===== src/rtl/gate_pair_sequencer_if.sv =====
`default_nettype none
// ============================================================================
// Module      : gate_pair_sequencer_pkg / gate_pair_sequencer_if
// Description : Shared complex amplitude type, plus the bundle of control,
//               state-RAM and applicator signals used by gate_pair_sequencer.
//               The slave modport is the sequencer's view. The master modport
//               is the environment's view (controller, RAM and applicator).
// Ports       : start, target_qubit        -> sequencer (operation request)
//               busy, done, err, perf_cycles <- sequencer (status)
//               rd_en, rd_addr_a/b          <- sequencer; rd_data_a/b -> sequencer
//               app_in_1/2                  <- sequencer; app_out_1/2 -> sequencer
//               wr_en, wr_addr_a/b, wr_data_a/b <- sequencer
// Revision    : 1.0 - initial release
// ============================================================================

package gate_pair_sequencer_pkg;
  typedef struct packed {
    logic signed [15:0] re;
    logic signed [15:0] im;
  } complex_t;
endpackage

interface gate_pair_sequencer_if #(
  parameter int NUM_QUBITS = 3
);
  localparam int TQ_W = ($clog2(NUM_QUBITS) < 1) ? 1 : $clog2(NUM_QUBITS);

  logic                              start;
  logic [TQ_W-1:0]                   target_qubit;
  logic                              busy;
  logic                              done;
  logic                              err;
  logic                              rd_en;
  logic [NUM_QUBITS-1:0]             rd_addr_a;
  logic [NUM_QUBITS-1:0]             rd_addr_b;
  gate_pair_sequencer_pkg::complex_t rd_data_a;
  gate_pair_sequencer_pkg::complex_t rd_data_b;
  gate_pair_sequencer_pkg::complex_t app_in_1;
  gate_pair_sequencer_pkg::complex_t app_in_2;
  gate_pair_sequencer_pkg::complex_t app_out_1;
  gate_pair_sequencer_pkg::complex_t app_out_2;
  logic                              wr_en;
  logic [NUM_QUBITS-1:0]             wr_addr_a;
  logic [NUM_QUBITS-1:0]             wr_addr_b;
  gate_pair_sequencer_pkg::complex_t wr_data_a;
  gate_pair_sequencer_pkg::complex_t wr_data_b;
  logic [15:0]                       perf_cycles;

  modport master (
    output start, target_qubit, rd_data_a, rd_data_b, app_out_1, app_out_2,
    input  busy, done, err, rd_en, rd_addr_a, rd_addr_b, app_in_1, app_in_2,
    input  wr_en, wr_addr_a, wr_addr_b, wr_data_a, wr_data_b, perf_cycles
  );

  modport slave (
    input  start, target_qubit, rd_data_a, rd_data_b, app_out_1, app_out_2,
    output busy, done, err, rd_en, rd_addr_a, rd_addr_b, app_in_1, app_in_2,
    output wr_en, wr_addr_a, wr_addr_b, wr_data_a, wr_data_b, perf_cycles
  );
endinterface

`default_nettype wire


===== src/rtl/gate_pair_sequencer.sv =====
`default_nettype none
// ============================================================================
// Module      : gate_pair_sequencer
// Description : Walks all amplitude pairs (i, i | 1<<target) of a
//               2^NUM_QUBITS state vector. Each pair is read from a dual-port
//               state RAM, fed to a fixed-latency gate applicator, and written
//               back, at one pair per cycle with no stalls.
//               FSM: IDLE -> ISSUE -> DRAIN -> DONE -> IDLE.
// Ports       : clk, rst (asynchronous, active-high)
//               bus : gate_pair_sequencer_if.slave. It carries start/target,
//                     status, the RAM read/write ports and the applicator links.
// Config      : `define GATE_SEQ_PERF_COUNTER_EN makes perf_cycles a
//               saturating busy-cycle counter. Otherwise it is tied to 0.
// Revision    : 1.0 - initial release
// ============================================================================

module gate_pair_sequencer
  import gate_pair_sequencer_pkg::*;
#(
  parameter int NUM_QUBITS  = 3,
  parameter int APP_LATENCY = 4
) (
  input  wire logic          clk,
  input  wire logic          rst,
  gate_pair_sequencer_if.slave bus
);

  localparam int TQ_W  = ($clog2(NUM_QUBITS) < 1) ? 1 : $clog2(NUM_QUBITS);
  localparam int P     = 2 ** (NUM_QUBITS - 1);
  localparam int J_W   = (NUM_QUBITS > 1) ? NUM_QUBITS - 1 : 1;
  // The read takes 1 cycle, the app_in register adds 1, then the applicator latency.
  localparam int DEPTH = 2 + APP_LATENCY;

  localparam logic [J_W-1:0]  J_LAST = J_W'(P - 1);
  localparam logic [TQ_W:0]   NQ_LIM = (TQ_W + 1)'(NUM_QUBITS);

  localparam logic [1:0] S_IDLE  = 2'd0;
  localparam logic [1:0] S_ISSUE = 2'd1;
  localparam logic [1:0] S_DRAIN = 2'd2;
  localparam logic [1:0] S_DONE  = 2'd3;

  logic [1:0]                             state_q, state_d;
  logic [J_W-1:0]                         j_q, j_d;
  logic [TQ_W-1:0]                        tgt_q, tgt_d;
  logic                                   err_q, err_d;
  logic [DEPTH-1:0]                       vld_q, vld_d;
  logic [DEPTH-1:0][NUM_QUBITS-1:0]       addr_a_q, addr_a_d;
  logic [DEPTH-1:0][NUM_QUBITS-1:0]       addr_b_q, addr_b_d;
  complex_t                               app_in_1_q, app_in_1_d;
  complex_t                               app_in_2_q, app_in_2_d;

  logic                                   start_idle;
  logic                                   tgt_ok;
  logic                                   issue;
  logic [NUM_QUBITS-1:0]                  jx;
  logic [NUM_QUBITS-1:0]                  low_mask;
  logic [NUM_QUBITS-1:0]                  pair_a;
  logic [NUM_QUBITS-1:0]                  pair_b;
  logic [NUM_QUBITS-1:0]                  rd_addr_a_w;
  logic [NUM_QUBITS-1:0]                  rd_addr_b_w;

  assign start_idle = (state_q == S_IDLE) && bus.start;
  assign tgt_ok     = ({1'b0, bus.target_qubit} < NQ_LIM);
  assign issue      = (state_q == S_ISSUE);

  // Pair index j with a zero inserted at bit tgt_q. The bits below the target
  // stay where they are, and the bits at or above it move up one position.
  assign jx          = NUM_QUBITS'(j_q);
  assign low_mask    = (NUM_QUBITS'(1) << tgt_q) - NUM_QUBITS'(1);
  assign pair_a      = ((jx & ~low_mask) << 1) | (jx & low_mask);
  assign pair_b      = pair_a | (NUM_QUBITS'(1) << tgt_q);
  assign rd_addr_a_w = issue ? pair_a : '0;
  assign rd_addr_b_w = issue ? pair_b : '0;

  // --------------------------------------------------------------------------
  // State register
  // --------------------------------------------------------------------------
  always_ff @(posedge clk or posedge rst) begin
    if (rst) begin
      state_q <= S_IDLE;
    end else begin
      state_q <= state_d;
    end
  end

  // --------------------------------------------------------------------------
  // Next-state logic
  // --------------------------------------------------------------------------
  always_comb begin
    state_d = state_q;
    case (state_q)
      S_IDLE: begin
        if (bus.start) begin
          state_d = tgt_ok ? S_ISSUE : S_DONE;
        end
      end
      S_ISSUE: begin
        if (j_q == J_LAST) begin
          state_d = S_DRAIN;
        end
      end
      // Leave DRAIN once the last write-back is on the bus this cycle.
      S_DRAIN: begin
        if (vld_d == '0) begin
          state_d = S_DONE;
        end
      end
      S_DONE:  state_d = S_IDLE;
      default: state_d = S_IDLE;
    endcase
  end

  // --------------------------------------------------------------------------
  // Output logic
  // --------------------------------------------------------------------------
  always_comb begin
    bus.busy      = (state_q == S_ISSUE) || (state_q == S_DRAIN);
    bus.done      = (state_q == S_DONE);
    bus.err       = err_q;
    bus.rd_en     = issue;
    bus.rd_addr_a = rd_addr_a_w;
    bus.rd_addr_b = rd_addr_b_w;
    bus.app_in_1  = app_in_1_q;
    bus.app_in_2  = app_in_2_q;
    bus.wr_en     = vld_q[DEPTH-1];
    bus.wr_addr_a = vld_q[DEPTH-1] ? addr_a_q[DEPTH-1] : '0;
    bus.wr_addr_b = vld_q[DEPTH-1] ? addr_b_q[DEPTH-1] : '0;
    bus.wr_data_a = vld_q[DEPTH-1] ? bus.app_out_1 : '0;
    bus.wr_data_b = vld_q[DEPTH-1] ? bus.app_out_2 : '0;
  end

  // --------------------------------------------------------------------------
  // Datapath: pair counter, error flag, app_in capture, valid/address pipeline
  // --------------------------------------------------------------------------
  always_comb begin
    j_d        = j_q;
    tgt_d      = tgt_q;
    err_d      = err_q;
    app_in_1_d = app_in_1_q;
    app_in_2_d = app_in_2_q;

    if (start_idle) begin
      tgt_d = bus.target_qubit;
      j_d   = '0;
      err_d = !tgt_ok;
    end else if (issue) begin
      j_d = j_q + J_W'(1);
    end

    // RAM data returns while vld_q[0] is set. Register it toward the applicator.
    if (vld_q[0]) begin
      app_in_1_d = bus.rd_data_a;
      app_in_2_d = bus.rd_data_b;
    end

    vld_d    = {vld_q[DEPTH-2:0], issue};
    addr_a_d = {addr_a_q[DEPTH-2:0], rd_addr_a_w};
    addr_b_d = {addr_b_q[DEPTH-2:0], rd_addr_b_w};
  end

  always_ff @(posedge clk or posedge rst) begin
    if (rst) begin
      j_q        <= '0;
      tgt_q      <= '0;
      err_q      <= 1'b0;
      vld_q      <= '0;
      addr_a_q   <= '0;
      addr_b_q   <= '0;
      app_in_1_q <= '0;
      app_in_2_q <= '0;
    end else begin
      j_q        <= j_d;
      tgt_q      <= tgt_d;
      err_q      <= err_d;
      vld_q      <= vld_d;
      addr_a_q   <= addr_a_d;
      addr_b_q   <= addr_b_d;
      app_in_1_q <= app_in_1_d;
      app_in_2_q <= app_in_2_d;
    end
  end

  // --------------------------------------------------------------------------
  // Busy-cycle counter
  // --------------------------------------------------------------------------
`ifdef GATE_SEQ_PERF_COUNTER_EN
  logic [15:0] perf_q, perf_d;

  always_comb begin
    perf_d = perf_q;
    if (start_idle) begin
      perf_d = '0;
    end else if (((state_q == S_ISSUE) || (state_q == S_DRAIN)) && (perf_q != 16'hFFFF)) begin
      perf_d = perf_q + 16'd1;
    end
  end

  always_ff @(posedge clk or posedge rst) begin
    if (rst) begin
      perf_q <= '0;
    end else begin
      perf_q <= perf_d;
    end
  end

  assign bus.perf_cycles = perf_q;
`else
  assign bus.perf_cycles = '0;
`endif

endmodule

`default_nettype wire


===== src/flat_wrapper.sv =====
// flat-port wrapper written by rule: the top's interface ports become plain ports
module gate_pair_sequencer_flat import gate_pair_sequencer_pkg::*;
#(
  parameter int NUM_QUBITS  = 3,
  parameter int APP_LATENCY = 4
)
  (clk, rst, bus_start, bus_target_qubit, bus_rd_data_a, bus_rd_data_b, bus_app_out_1, bus_app_out_2, bus_busy, bus_done, bus_err, bus_rd_en, bus_rd_addr_a, bus_rd_addr_b, bus_app_in_1, bus_app_in_2, bus_wr_en, bus_wr_addr_a, bus_wr_addr_b, bus_wr_data_a, bus_wr_data_b, bus_perf_cycles);
  gate_pair_sequencer_if #(.NUM_QUBITS(NUM_QUBITS)) bus_i ();
  input  wire logic clk;
  input  wire logic rst;
  input wire logic [$bits(bus_i.start)-1:0] bus_start;
  input wire logic [$bits(bus_i.target_qubit)-1:0] bus_target_qubit;
  input wire logic [$bits(bus_i.rd_data_a)-1:0] bus_rd_data_a;
  input wire logic [$bits(bus_i.rd_data_b)-1:0] bus_rd_data_b;
  input wire logic [$bits(bus_i.app_out_1)-1:0] bus_app_out_1;
  input wire logic [$bits(bus_i.app_out_2)-1:0] bus_app_out_2;
  output wire logic [$bits(bus_i.busy)-1:0] bus_busy;
  output wire logic [$bits(bus_i.done)-1:0] bus_done;
  output wire logic [$bits(bus_i.err)-1:0] bus_err;
  output wire logic [$bits(bus_i.rd_en)-1:0] bus_rd_en;
  output wire logic [$bits(bus_i.rd_addr_a)-1:0] bus_rd_addr_a;
  output wire logic [$bits(bus_i.rd_addr_b)-1:0] bus_rd_addr_b;
  output wire logic [$bits(bus_i.app_in_1)-1:0] bus_app_in_1;
  output wire logic [$bits(bus_i.app_in_2)-1:0] bus_app_in_2;
  output wire logic [$bits(bus_i.wr_en)-1:0] bus_wr_en;
  output wire logic [$bits(bus_i.wr_addr_a)-1:0] bus_wr_addr_a;
  output wire logic [$bits(bus_i.wr_addr_b)-1:0] bus_wr_addr_b;
  output wire logic [$bits(bus_i.wr_data_a)-1:0] bus_wr_data_a;
  output wire logic [$bits(bus_i.wr_data_b)-1:0] bus_wr_data_b;
  output wire logic [$bits(bus_i.perf_cycles)-1:0] bus_perf_cycles;
  assign bus_i.start = bus_start;
  assign bus_i.target_qubit = bus_target_qubit;
  assign bus_i.rd_data_a = bus_rd_data_a;
  assign bus_i.rd_data_b = bus_rd_data_b;
  assign bus_i.app_out_1 = bus_app_out_1;
  assign bus_i.app_out_2 = bus_app_out_2;
  assign bus_busy = bus_i.busy;
  assign bus_done = bus_i.done;
  assign bus_err = bus_i.err;
  assign bus_rd_en = bus_i.rd_en;
  assign bus_rd_addr_a = bus_i.rd_addr_a;
  assign bus_rd_addr_b = bus_i.rd_addr_b;
  assign bus_app_in_1 = bus_i.app_in_1;
  assign bus_app_in_2 = bus_i.app_in_2;
  assign bus_wr_en = bus_i.wr_en;
  assign bus_wr_addr_a = bus_i.wr_addr_a;
  assign bus_wr_addr_b = bus_i.wr_addr_b;
  assign bus_wr_data_a = bus_i.wr_data_a;
  assign bus_wr_data_b = bus_i.wr_data_b;
  assign bus_perf_cycles = bus_i.perf_cycles;
  gate_pair_sequencer #(.NUM_QUBITS(NUM_QUBITS), .APP_LATENCY(APP_LATENCY)) u_core (.clk(clk), .rst(rst), .bus(bus_i));
endmodule

===== config.mk =====
export PLATFORM = ihp-sg13g2
export DESIGN_NAME = gate_pair_sequencer_flat
export DESIGN_NICKNAME = d
export VERILOG_FILES = /design/src/rtl/gate_pair_sequencer_if.sv /design/src/rtl/gate_pair_sequencer.sv /design/src/flat_wrapper.sv
export SDC_FILE = /design/constraint.sdc
export NUM_CORES = 1
export LEC_CHECK = 0
export BUFFER_PORTS_ARGS = -buffer_cell sg13g2_buf_1
export CAP_MARGIN = 20
export CORE_MARGIN = 20
export CORE_UTILIZATION = 30
export CTS_CLUSTER_DIAMETER = 50
export DETAILED_ROUTE_END_ITERATION = 16
export SETUP_SLACK_MARGIN = 0.02
export SLEW_MARGIN = 20
export SYNTH_ARGS = -nofsm -noshare
export SYNTH_HDL_FRONTEND = slang
export SYNTH_SLANG_ARGS = --single-unit

===== constraint.sdc =====
create_clock -name clk -period 4.18 [get_ports clk]
set_input_delay 0.418 -clock clk [delete_from_list [all_inputs] [get_ports clk]]
set_output_delay 0.418 -clock clk [all_outputs]
set_load 0.05 [all_outputs]

==> results.json, run 1 <==
{
  "antenna_left": 0,
  "drv_fanout": 1,
  "wire_per_inst_um": 29.7,
  "use_metal2_pct": 14.9,
  "finalClockSkew_ns": 0.00452,
  "yosys_most_used_dff": "dfrbpq_1",
  "fin_crit_ns": 1.85,
  "use_metal3_pct": 10.9,
  "crit_family": "buffers and inverters",
  "yosys.area.top_type": "dfrbpq_1",
  "wl_um": 20300,
  "synth.distinct_cells": 26,
  "grt_pass1_wl_um": 29300,
  "drc_errors": 0,
  "cts_hold_buf": 0,
  "grt_use_metal4_pct": 0,
  "num_vias": 3317,
  "yosysSeqAreaShare_pct": 67.7,
  "grt_use_total_pct": 6.34,
  "num_antenna_cells": 0,
  "final_cells": 686,
  "tapCellCount": 0,
  "setup_viol": 0,
  "critPathMaxStageDelay_ns": 0.23,
  "yosys_warnings": 1,
  "cts_sinks": 113,
  "portBuffers": 277,
  "synth_area_leaders": "dfrbpq_1 (68%), mux2_1 (15%), and2_1 (8.0%), buf_1 (2.0%), buf_16 (1.1%)",
  "syn_area_per_cell_um2": 24.8,
  "synth_most_common_cell": "dfrbpq_1",
  "dr.pass1.iters": 4,
  "areaGrowthSynthToFinish_pct": 43.6,
  "clock_latency_ns": 0.36,
  "crit_required_ns": 3.76,
  "p_per_area_mw_per_mm2": 476,
  "grt.overflow.total": 0,
  "finalWorstSetupSlack_ns": 2.33,
  "start_util_pct": 31.3,
  "post-dp-hpwl_um": 17000,
  "maxCapViolCount": 0,
  "antenna_found_initial": 0,
  "path_buf_inv": 4,
  "grt_pass1_vias": 3657,
  "drt_iter0_drc": 58,
  "core_area_mm2": 0.0261,
  "rsz0062_at_grt": "no",
  "die_w_um": 205,
  "clk_path_buf_depth": 3,
  "rows": 42,
  "path_max_fanout": 8,
  "die-area_mm2": 0.0421,
  "fin_tns_setup_ns": 0,
  "hold_viol": 0,
  "syn_area_mm2": 0.00817,
  "h-tree-depth": 5,
  "cts_tree": "built",
  "hp-class": "reg -> reg",
  "worstPathCellList": "buf_1 -> buf_1 -> buf_1 -> and2_1 -> buf_1",
  "crit_slowest_cell": "dfrbpq_1",
  "io_pins": 294,
  "routed_via_density": 4.84,
  "cts_inserted_buffers": 49,
  "violations": "max-fanout violations",
  "globalRoute.busiestLayer": "Metal2",
  "worstMarginPinSlew_ns": 0.279,
  "max_clock_freq_mhz": 542,
  "synth_cells": 330,
  "synthTopCellsByCount": "dfrbpq_1 (113), and2_1 (72), mux2_1 (67)",
  "cts_resized": 0,
  "status": "finished, violations left",
  "vdd_drop_max_uv": 5040,
  "place_congestion": 0.677,
  "die_y_um": 205,
  "crit_path_end_kind": "output port",
  "arrival_ns": 1.43,
  "slew_viol_final": 0,
  "layout-drive-gt1-share_pct": 7.73,
  "place_inst": 622,
  "relSlewSlack_pct": 88.9,
  "synth.ff_latch_count": 113,
  "layout.nets": 806,
  "clockRootBuffer": "buf_8",
  "path_clk_slew_ns": 0.02,
  "p_leak_uw": 0.991,
  "cts_setup_buffers": 0,
  "period_share_pct": 44.1,
  "critPathKind": "reg -> out",
  "place_ws_ns": 2.26,
  "grt_max_degree": 17,
  "finish.utilization_pct": 44.9,
  "yosysTopAreaCellShare_pct": 67.7,
  "critPathLaunchType": "flop",
  "crit_path_frequent_cell": "buf_1"
}
[per-stage QoR]
step / hold WS, ns / total power (µW) / area (µm²)
floorplan: 0.184 / 3670 / 8280
global placement: 0.185 / 4020 / 10100
detailed placement: 0.184 / 4050 / 10100
CTS: 0.182 / 5640 / 11700
global route: 0.192 / 5810 / 11700
finish: 0.190 / 5580 / 11700
[layout by cell type, fill, tap and decap left out, types with 2 or more instances in the layout]
| cell type | n |
|---|---|
| o21ai_1 | 4 |
| buf_16 | 16 |
| inv_1 | 18 |
| buf_1 | 316 |
| a22oi_1 | 2 |
| dfrbpq_1 | 113 |
| a21oi_1 | 3 |
| nor2_1 | 7 |
| nand3_1 | 4 |
| mux2_1 | 67 |
| tielo | 16 |
| nand2b_1 | 2 |
| buf_8 | 33 |
| nand2_1 | 4 |
| and2_1 | 72 |
[registers in the layout, summed over array words and instances (netlist names)]
| register | cells |
|---|---|
| u_core.bus.err | 1 |
| u_core.bus.app_in_2 | 32 |
| u_core.addr_a_d | 15 |
| u_core.bus.app_in_1 | 32 |
| u_core.tgt_q | 2 |
| u_core.addr_a_q | 3 |
| u_core.state_q | 2 |
| u_core.addr_b_d | 15 |
| u_core.vld_q | 6 |
| u_core.j_q | 2 |
| u_core.addr_b_q | 3 |
[where the power goes]
| part | internal, µW | total [µW] | switching, µW |
|---|---|---|---|
| logic | 533 | 1770 | 1240 |
| clock network | 1140 | 1570 | 426 |
| registers | 2100 | 2240 | 139 |
[final timing paths]
check / startpoint / endpoint / slack [ns] / cells past startpoint
setup / recovery: u_core.vld_q[5]$_DFF_PP0_ / bus_wr_data_a[8] / 2.33 / 5
hold / removal: u_core.addr_b_d[14]$_DFF_PP0_ / u_core.addr_b_d[17]$_DFF_PP0_ / 0.19 / 0
setup reg to reg: u_core.vld_q[0]$_DFF_PP0_ / u_core.bus.app_in_1[2]$_DFFE_PP0P_ / 2.88 / 4
hold reg to reg: u_core.addr_b_d[14]$_DFF_PP0_ / u_core.addr_b_d[17]$_DFF_PP0_ / 0.19 / 0
max in group asynchronous: rst / u_core.addr_a_q[17]$_DFF_PP0_ / 2.66 / 7
min in group asynchronous: rst / u_core.bus.app_in_2[15]$_DFFE_PP0P_ / 0.39 / 2
[worst reg2reg max path, delay by kind of cell, from the launching register on]
kind / cells / stage delay, ns
buffers and inverters: 3 / 0.72
DFF: 1 / 0.26
muxes: 1 / 0.21
[routing by layer]
layer / share of wire (%) / wire length, µm / vias up
Metal1: - / - / 1850
Metal2: 49 / 9970 / 1461
Metal3: 51 / 10400 / 6
Metal4: 0.074 / 15 / 0
Metal5: 0 / 0 / -
[cell type report]
cell class              instances  area [µm²]
fillers                      1512       14400
flip-flops and latches        113        5540
repair buffers                316        2290
multi-input cells             173        2180
clock buffers                  49        1500
tie cells                      16         116
clock inverters                15        81.6
inverters                       4        23.6
[cell families (layout without fill, tap and decap cells)]
family / count (synthesis) / count (layout) / share of synthesized area (%)
compound gates: 9 / 9 / 1.04
flops: 113 / 113 / 67.7
mux: 67 / 67 / 14.9
simple gates: 96 / 96 / 10.6
buf+inv: 43 / 384 / 5.51
other cells: 1 / 16 / 0.0888
xor+xnor: 1 / 1 / 0.178
(Power assumes the default switching activity.)
==> run 2: changes to the inputs <==
- ABC_AREA: default -> 1
- clock period: 4.18 -> 1.51 ns (I/O delays scaled with it)
==> run 2 against run 1 <==
Net effect:
- the run still ends with max-fanout violations unresolved
- flip-flop and latch count unchanged
- synthesized cell count is 25% higher
- sequential share of layout area decreased by 5.3 points
- critical path depth unchanged
- non-clock buffer count is 70 higher
- wire length grew 12%
- via count increased by 21%
- utilization rose by 3.7 points
- critical endpoint is now bus_rd_addr_b[1]
==> results.json, run 2 <==
{
  "post-dp-hpwl_um": 17200,
  "cts_tree": "built",
  "slew_viol_final": 0,
  "synthTopCellsByCount": "dfrbpq_1 (113), nand2_1 (82), inv_1 (80)",
  "num_antenna_cells": 0,
  "power.share.clock_pct": 27.4,
  "num_vias": 4011,
  "cts_sinks": 113,
  "critPathLaunchType": "flop",
  "place_ws_ns": 0.456,
  "violations": "max-fanout violations",
  "die_y_um": 208,
  "synth.ff_latch_count": 113,
  "drt_iter0_drc": 125,
  "yosys_warnings": 1,
  "cp-endpoint": "bus_rd_addr_b[1]",
  "synth.distinct_cells": 19,
  "power.share.combinational_pct": 33.1,
  "rsz0062_at_grt": "no",
  "die-area_mm2": 0.0432,
  "maxCapViolCount": 0,
  "die_w_um": 208,
  "relSlewSlack_pct": 89.6,
  "p_leak_uw": 0.986,
  "h-tree-depth": 5,
  "path_clk_slew_ns": 0.02,
  "grt_pass1_vias": 4143,
  "fin_crit_ns": 1.35,
  "antenna_found_initial": 0,
  "hp-class": "in -> async",
  "p_sw_uw": 5250,
  "power.internal_uw": 10600,
  "start_util_pct": 31.1,
  "wl_metal3_um": 11100,
  "yosys_most_used_dff": "dfrbpq_1",
  "syn_area_per_cell_um2": 20.5,
  "setup_viol": 0,
  "crit_required_ns": 1.36,
  "timing.rr.start": "u_core.vld_q[0]$_DFF_PP0_",
  "hold_ws_ns": 0.0754,
  "syn_area_mm2": 0.00846,
  "crit_path_end_kind": "output port",
  "clk_path_buf_depth": 3,
  "layout_commonest_cell": "buf_1",
  "layout-drive-gt1-share_pct": 11.1,
  "grt.overflow.total": 0,
  "portBuffers": 277,
  "synth_area_leaders": "dfrbpq_1 (65%), mux2_1 (14%), nand2_1 (7.0%), inv_1 (5.1%), buf_8 (2.0%)",
  "period_share_pct": 89.6,
  "finalClockSkew_ns": 0.00341,
  "hold_viol": 0,
  "critPathKind": "reg -> out",
  "drc_errors": 0,
  "areaGrowthSynthToFinish_pct": 56.4,
  "switching_share_pct": 33.1,
  "wl_metal4_um": 378,
  "rows": 43,
  "core_area_mm2": 0.0272,
  "place_inst": 711,
  "rr_worst_depth": 3,
  "place_congestion": 0.587,
  "finish.utilization_pct": 48.6,
  "wire_per_inst_um": 27.1,
  "grt_pass1_wl_um": 31800,
  "dr.pass1.iters": 4,
  "grt_use_total_pct": 6.75,
  "seqPwrFrac_pct": 39.4,
  "arrival_ns": 1.20,
  "synth_cells": 413,
  "cts_inserted_buffers": 49,
  "setup.worst_path.start": "u_core.state_q[0]$_DFFE_PP0P_",
  "antenna_left": 0,
  "yosysTopAreaCellShare_pct": 65.4,
  "synth_most_common_cell": "dfrbpq_1",
  "grt_max_degree": 17,
  "yosys.area.top_type": "dfrbpq_1",
  "r2r_slack_ns": 0.46,
  "worstMarginPinSlew_ns": 0.261,
  "finalWorstSetupSlack_ns": 0.157,
  "tapCellCount": 0,
  "p_per_area_mw_per_mm2": 1200,
  "final_cell_mix": "buf_1 (290), dfrbpq_1 (113), inv_1 (94)",
  "cts_setup_buffers": 0,
  "fin_tns_setup_ns": 0,
  "wl_metal2_um": 11300,
  "path_max_fanout": 7,
  "wl_um": 22800,
  "routed_via_density": 4.77,
  "clock_latency_ns": 0.36,
  "final_cells": 841,
  "clockRootBuffer": "buf_8",
  "status": "finished, violations left",
  "r2r-end": "u_core.bus.app_in_1[27]$_DFFE_PP0P_",
  "drv_fanout": 1,
  "io_pins": 294,
  "max_clock_freq_mhz": 739,
  "layout.nets": 961,
  "yosysSeqAreaShare_pct": 65.4,
  "vdd_drop_max_uv": 23000
}
## run 2: cell types whose count changed in the layout (fill, tap and decap cells not counted), sizes merged, moves of 2 or more
cell	previous run	this run
dlygate4sd3	0	66
inv	19	101
mux2	67	64
a22oi	2	0
buf	365	369
and2	73	0
o21ai	4	10
nand2	4	86
nand2b	3	1
## run 2: worst min path at each step
stage | start | to | slack (ns) | cells past startpoint
floorplan | u_core.addr_a_d[7]$_DFF_PP0_ | u_core.addr_a_d[10]$_DFF_PP0_ | 0.18 | 0
global placement | u_core.addr_a_d[7]$_DFF_PP0_ | u_core.addr_a_d[10]$_DFF_PP0_ | 0.18 | 0
detailed placement | u_core.addr_b_d[15]$_DFF_PP0_ | u_core.addr_b_q[15]$_DFF_PP0_ | 0.18 | 0
CTS | rst | u_core.bus.app_in_2[22]$_DFFE_PP0P_ | 0.08 | 2
global route | rst | u_core.bus.app_in_2[22]$_DFFE_PP0P_ | 0.09 | 2
finish | rst | u_core.bus.app_in_2[22]$_DFFE_PP0P_ | 0.08 | 2
## run 2: worst max-delay path, cell delays in order (launching register included)
cell and delay, ns:
dfrbpq_1 0.23, nand2_2 0.15, inv_4 0.07, nand2_2 0.06, o21ai_1 0.14, buf_2 0.19
## run 2: area by class of cell
class | instances | area (µm²)
clock buffers | 49 | 1500
clock inverters | 15 | 81.6
fillers | 1529 | 14000
inverters | 86 | 492
multi-input cells | 176 | 2030
flip-flops and latches | 113 | 5540
tie cells | 16 | 116
repair buffers | 386 | 3470
## run 2: cell families after synthesis
group                  count (synthesis)  share of synthesized area, %
other                                  1                        0.0858
DFF                                  113                          65.4
buffers and inverters                123                          10.5
muxes                                 64                          13.7
and+or+nand+nor                      100                          9.01
AOI/OAI and AO/OA                     12                          1.29
## run 2: power by group through the flow
stage                     Combinational [µW]  Clock (µW)  Sequential, µW
after floorplan                         2600           0            7640
after global placement                  5080           0            6280
after detailed placement                5110           0            6280
after global routing                    5570        4600            6380
final                                   5260        4360            6260
after CTS                               5210        4410            6270
## run 2: timing repair
item	in CTS	in global routing
hold buffers	66	0
endpoints found under the setup margin	0	26
endpoints found under the hold margin	67	0
gates resized for setup	0	26
## run 2: per-layer routing
metal   vias up  share of wire, %  global-route usage (%)
Metal1     2153                 -                       -
Metal4        0               1.7                       0
Metal5        -                 0                       0
Metal2     1808                50                    16.1
Metal3       50                49                    11.4
## run 2: stage by stage
step	total power (µW)	cell area (µm²)
after floorplan	10200	8570
after global placement	11400	10500
after detailed placement	11400	10500
after CTS	15900	13200
after global routing	16500	13200
final	15900	13200
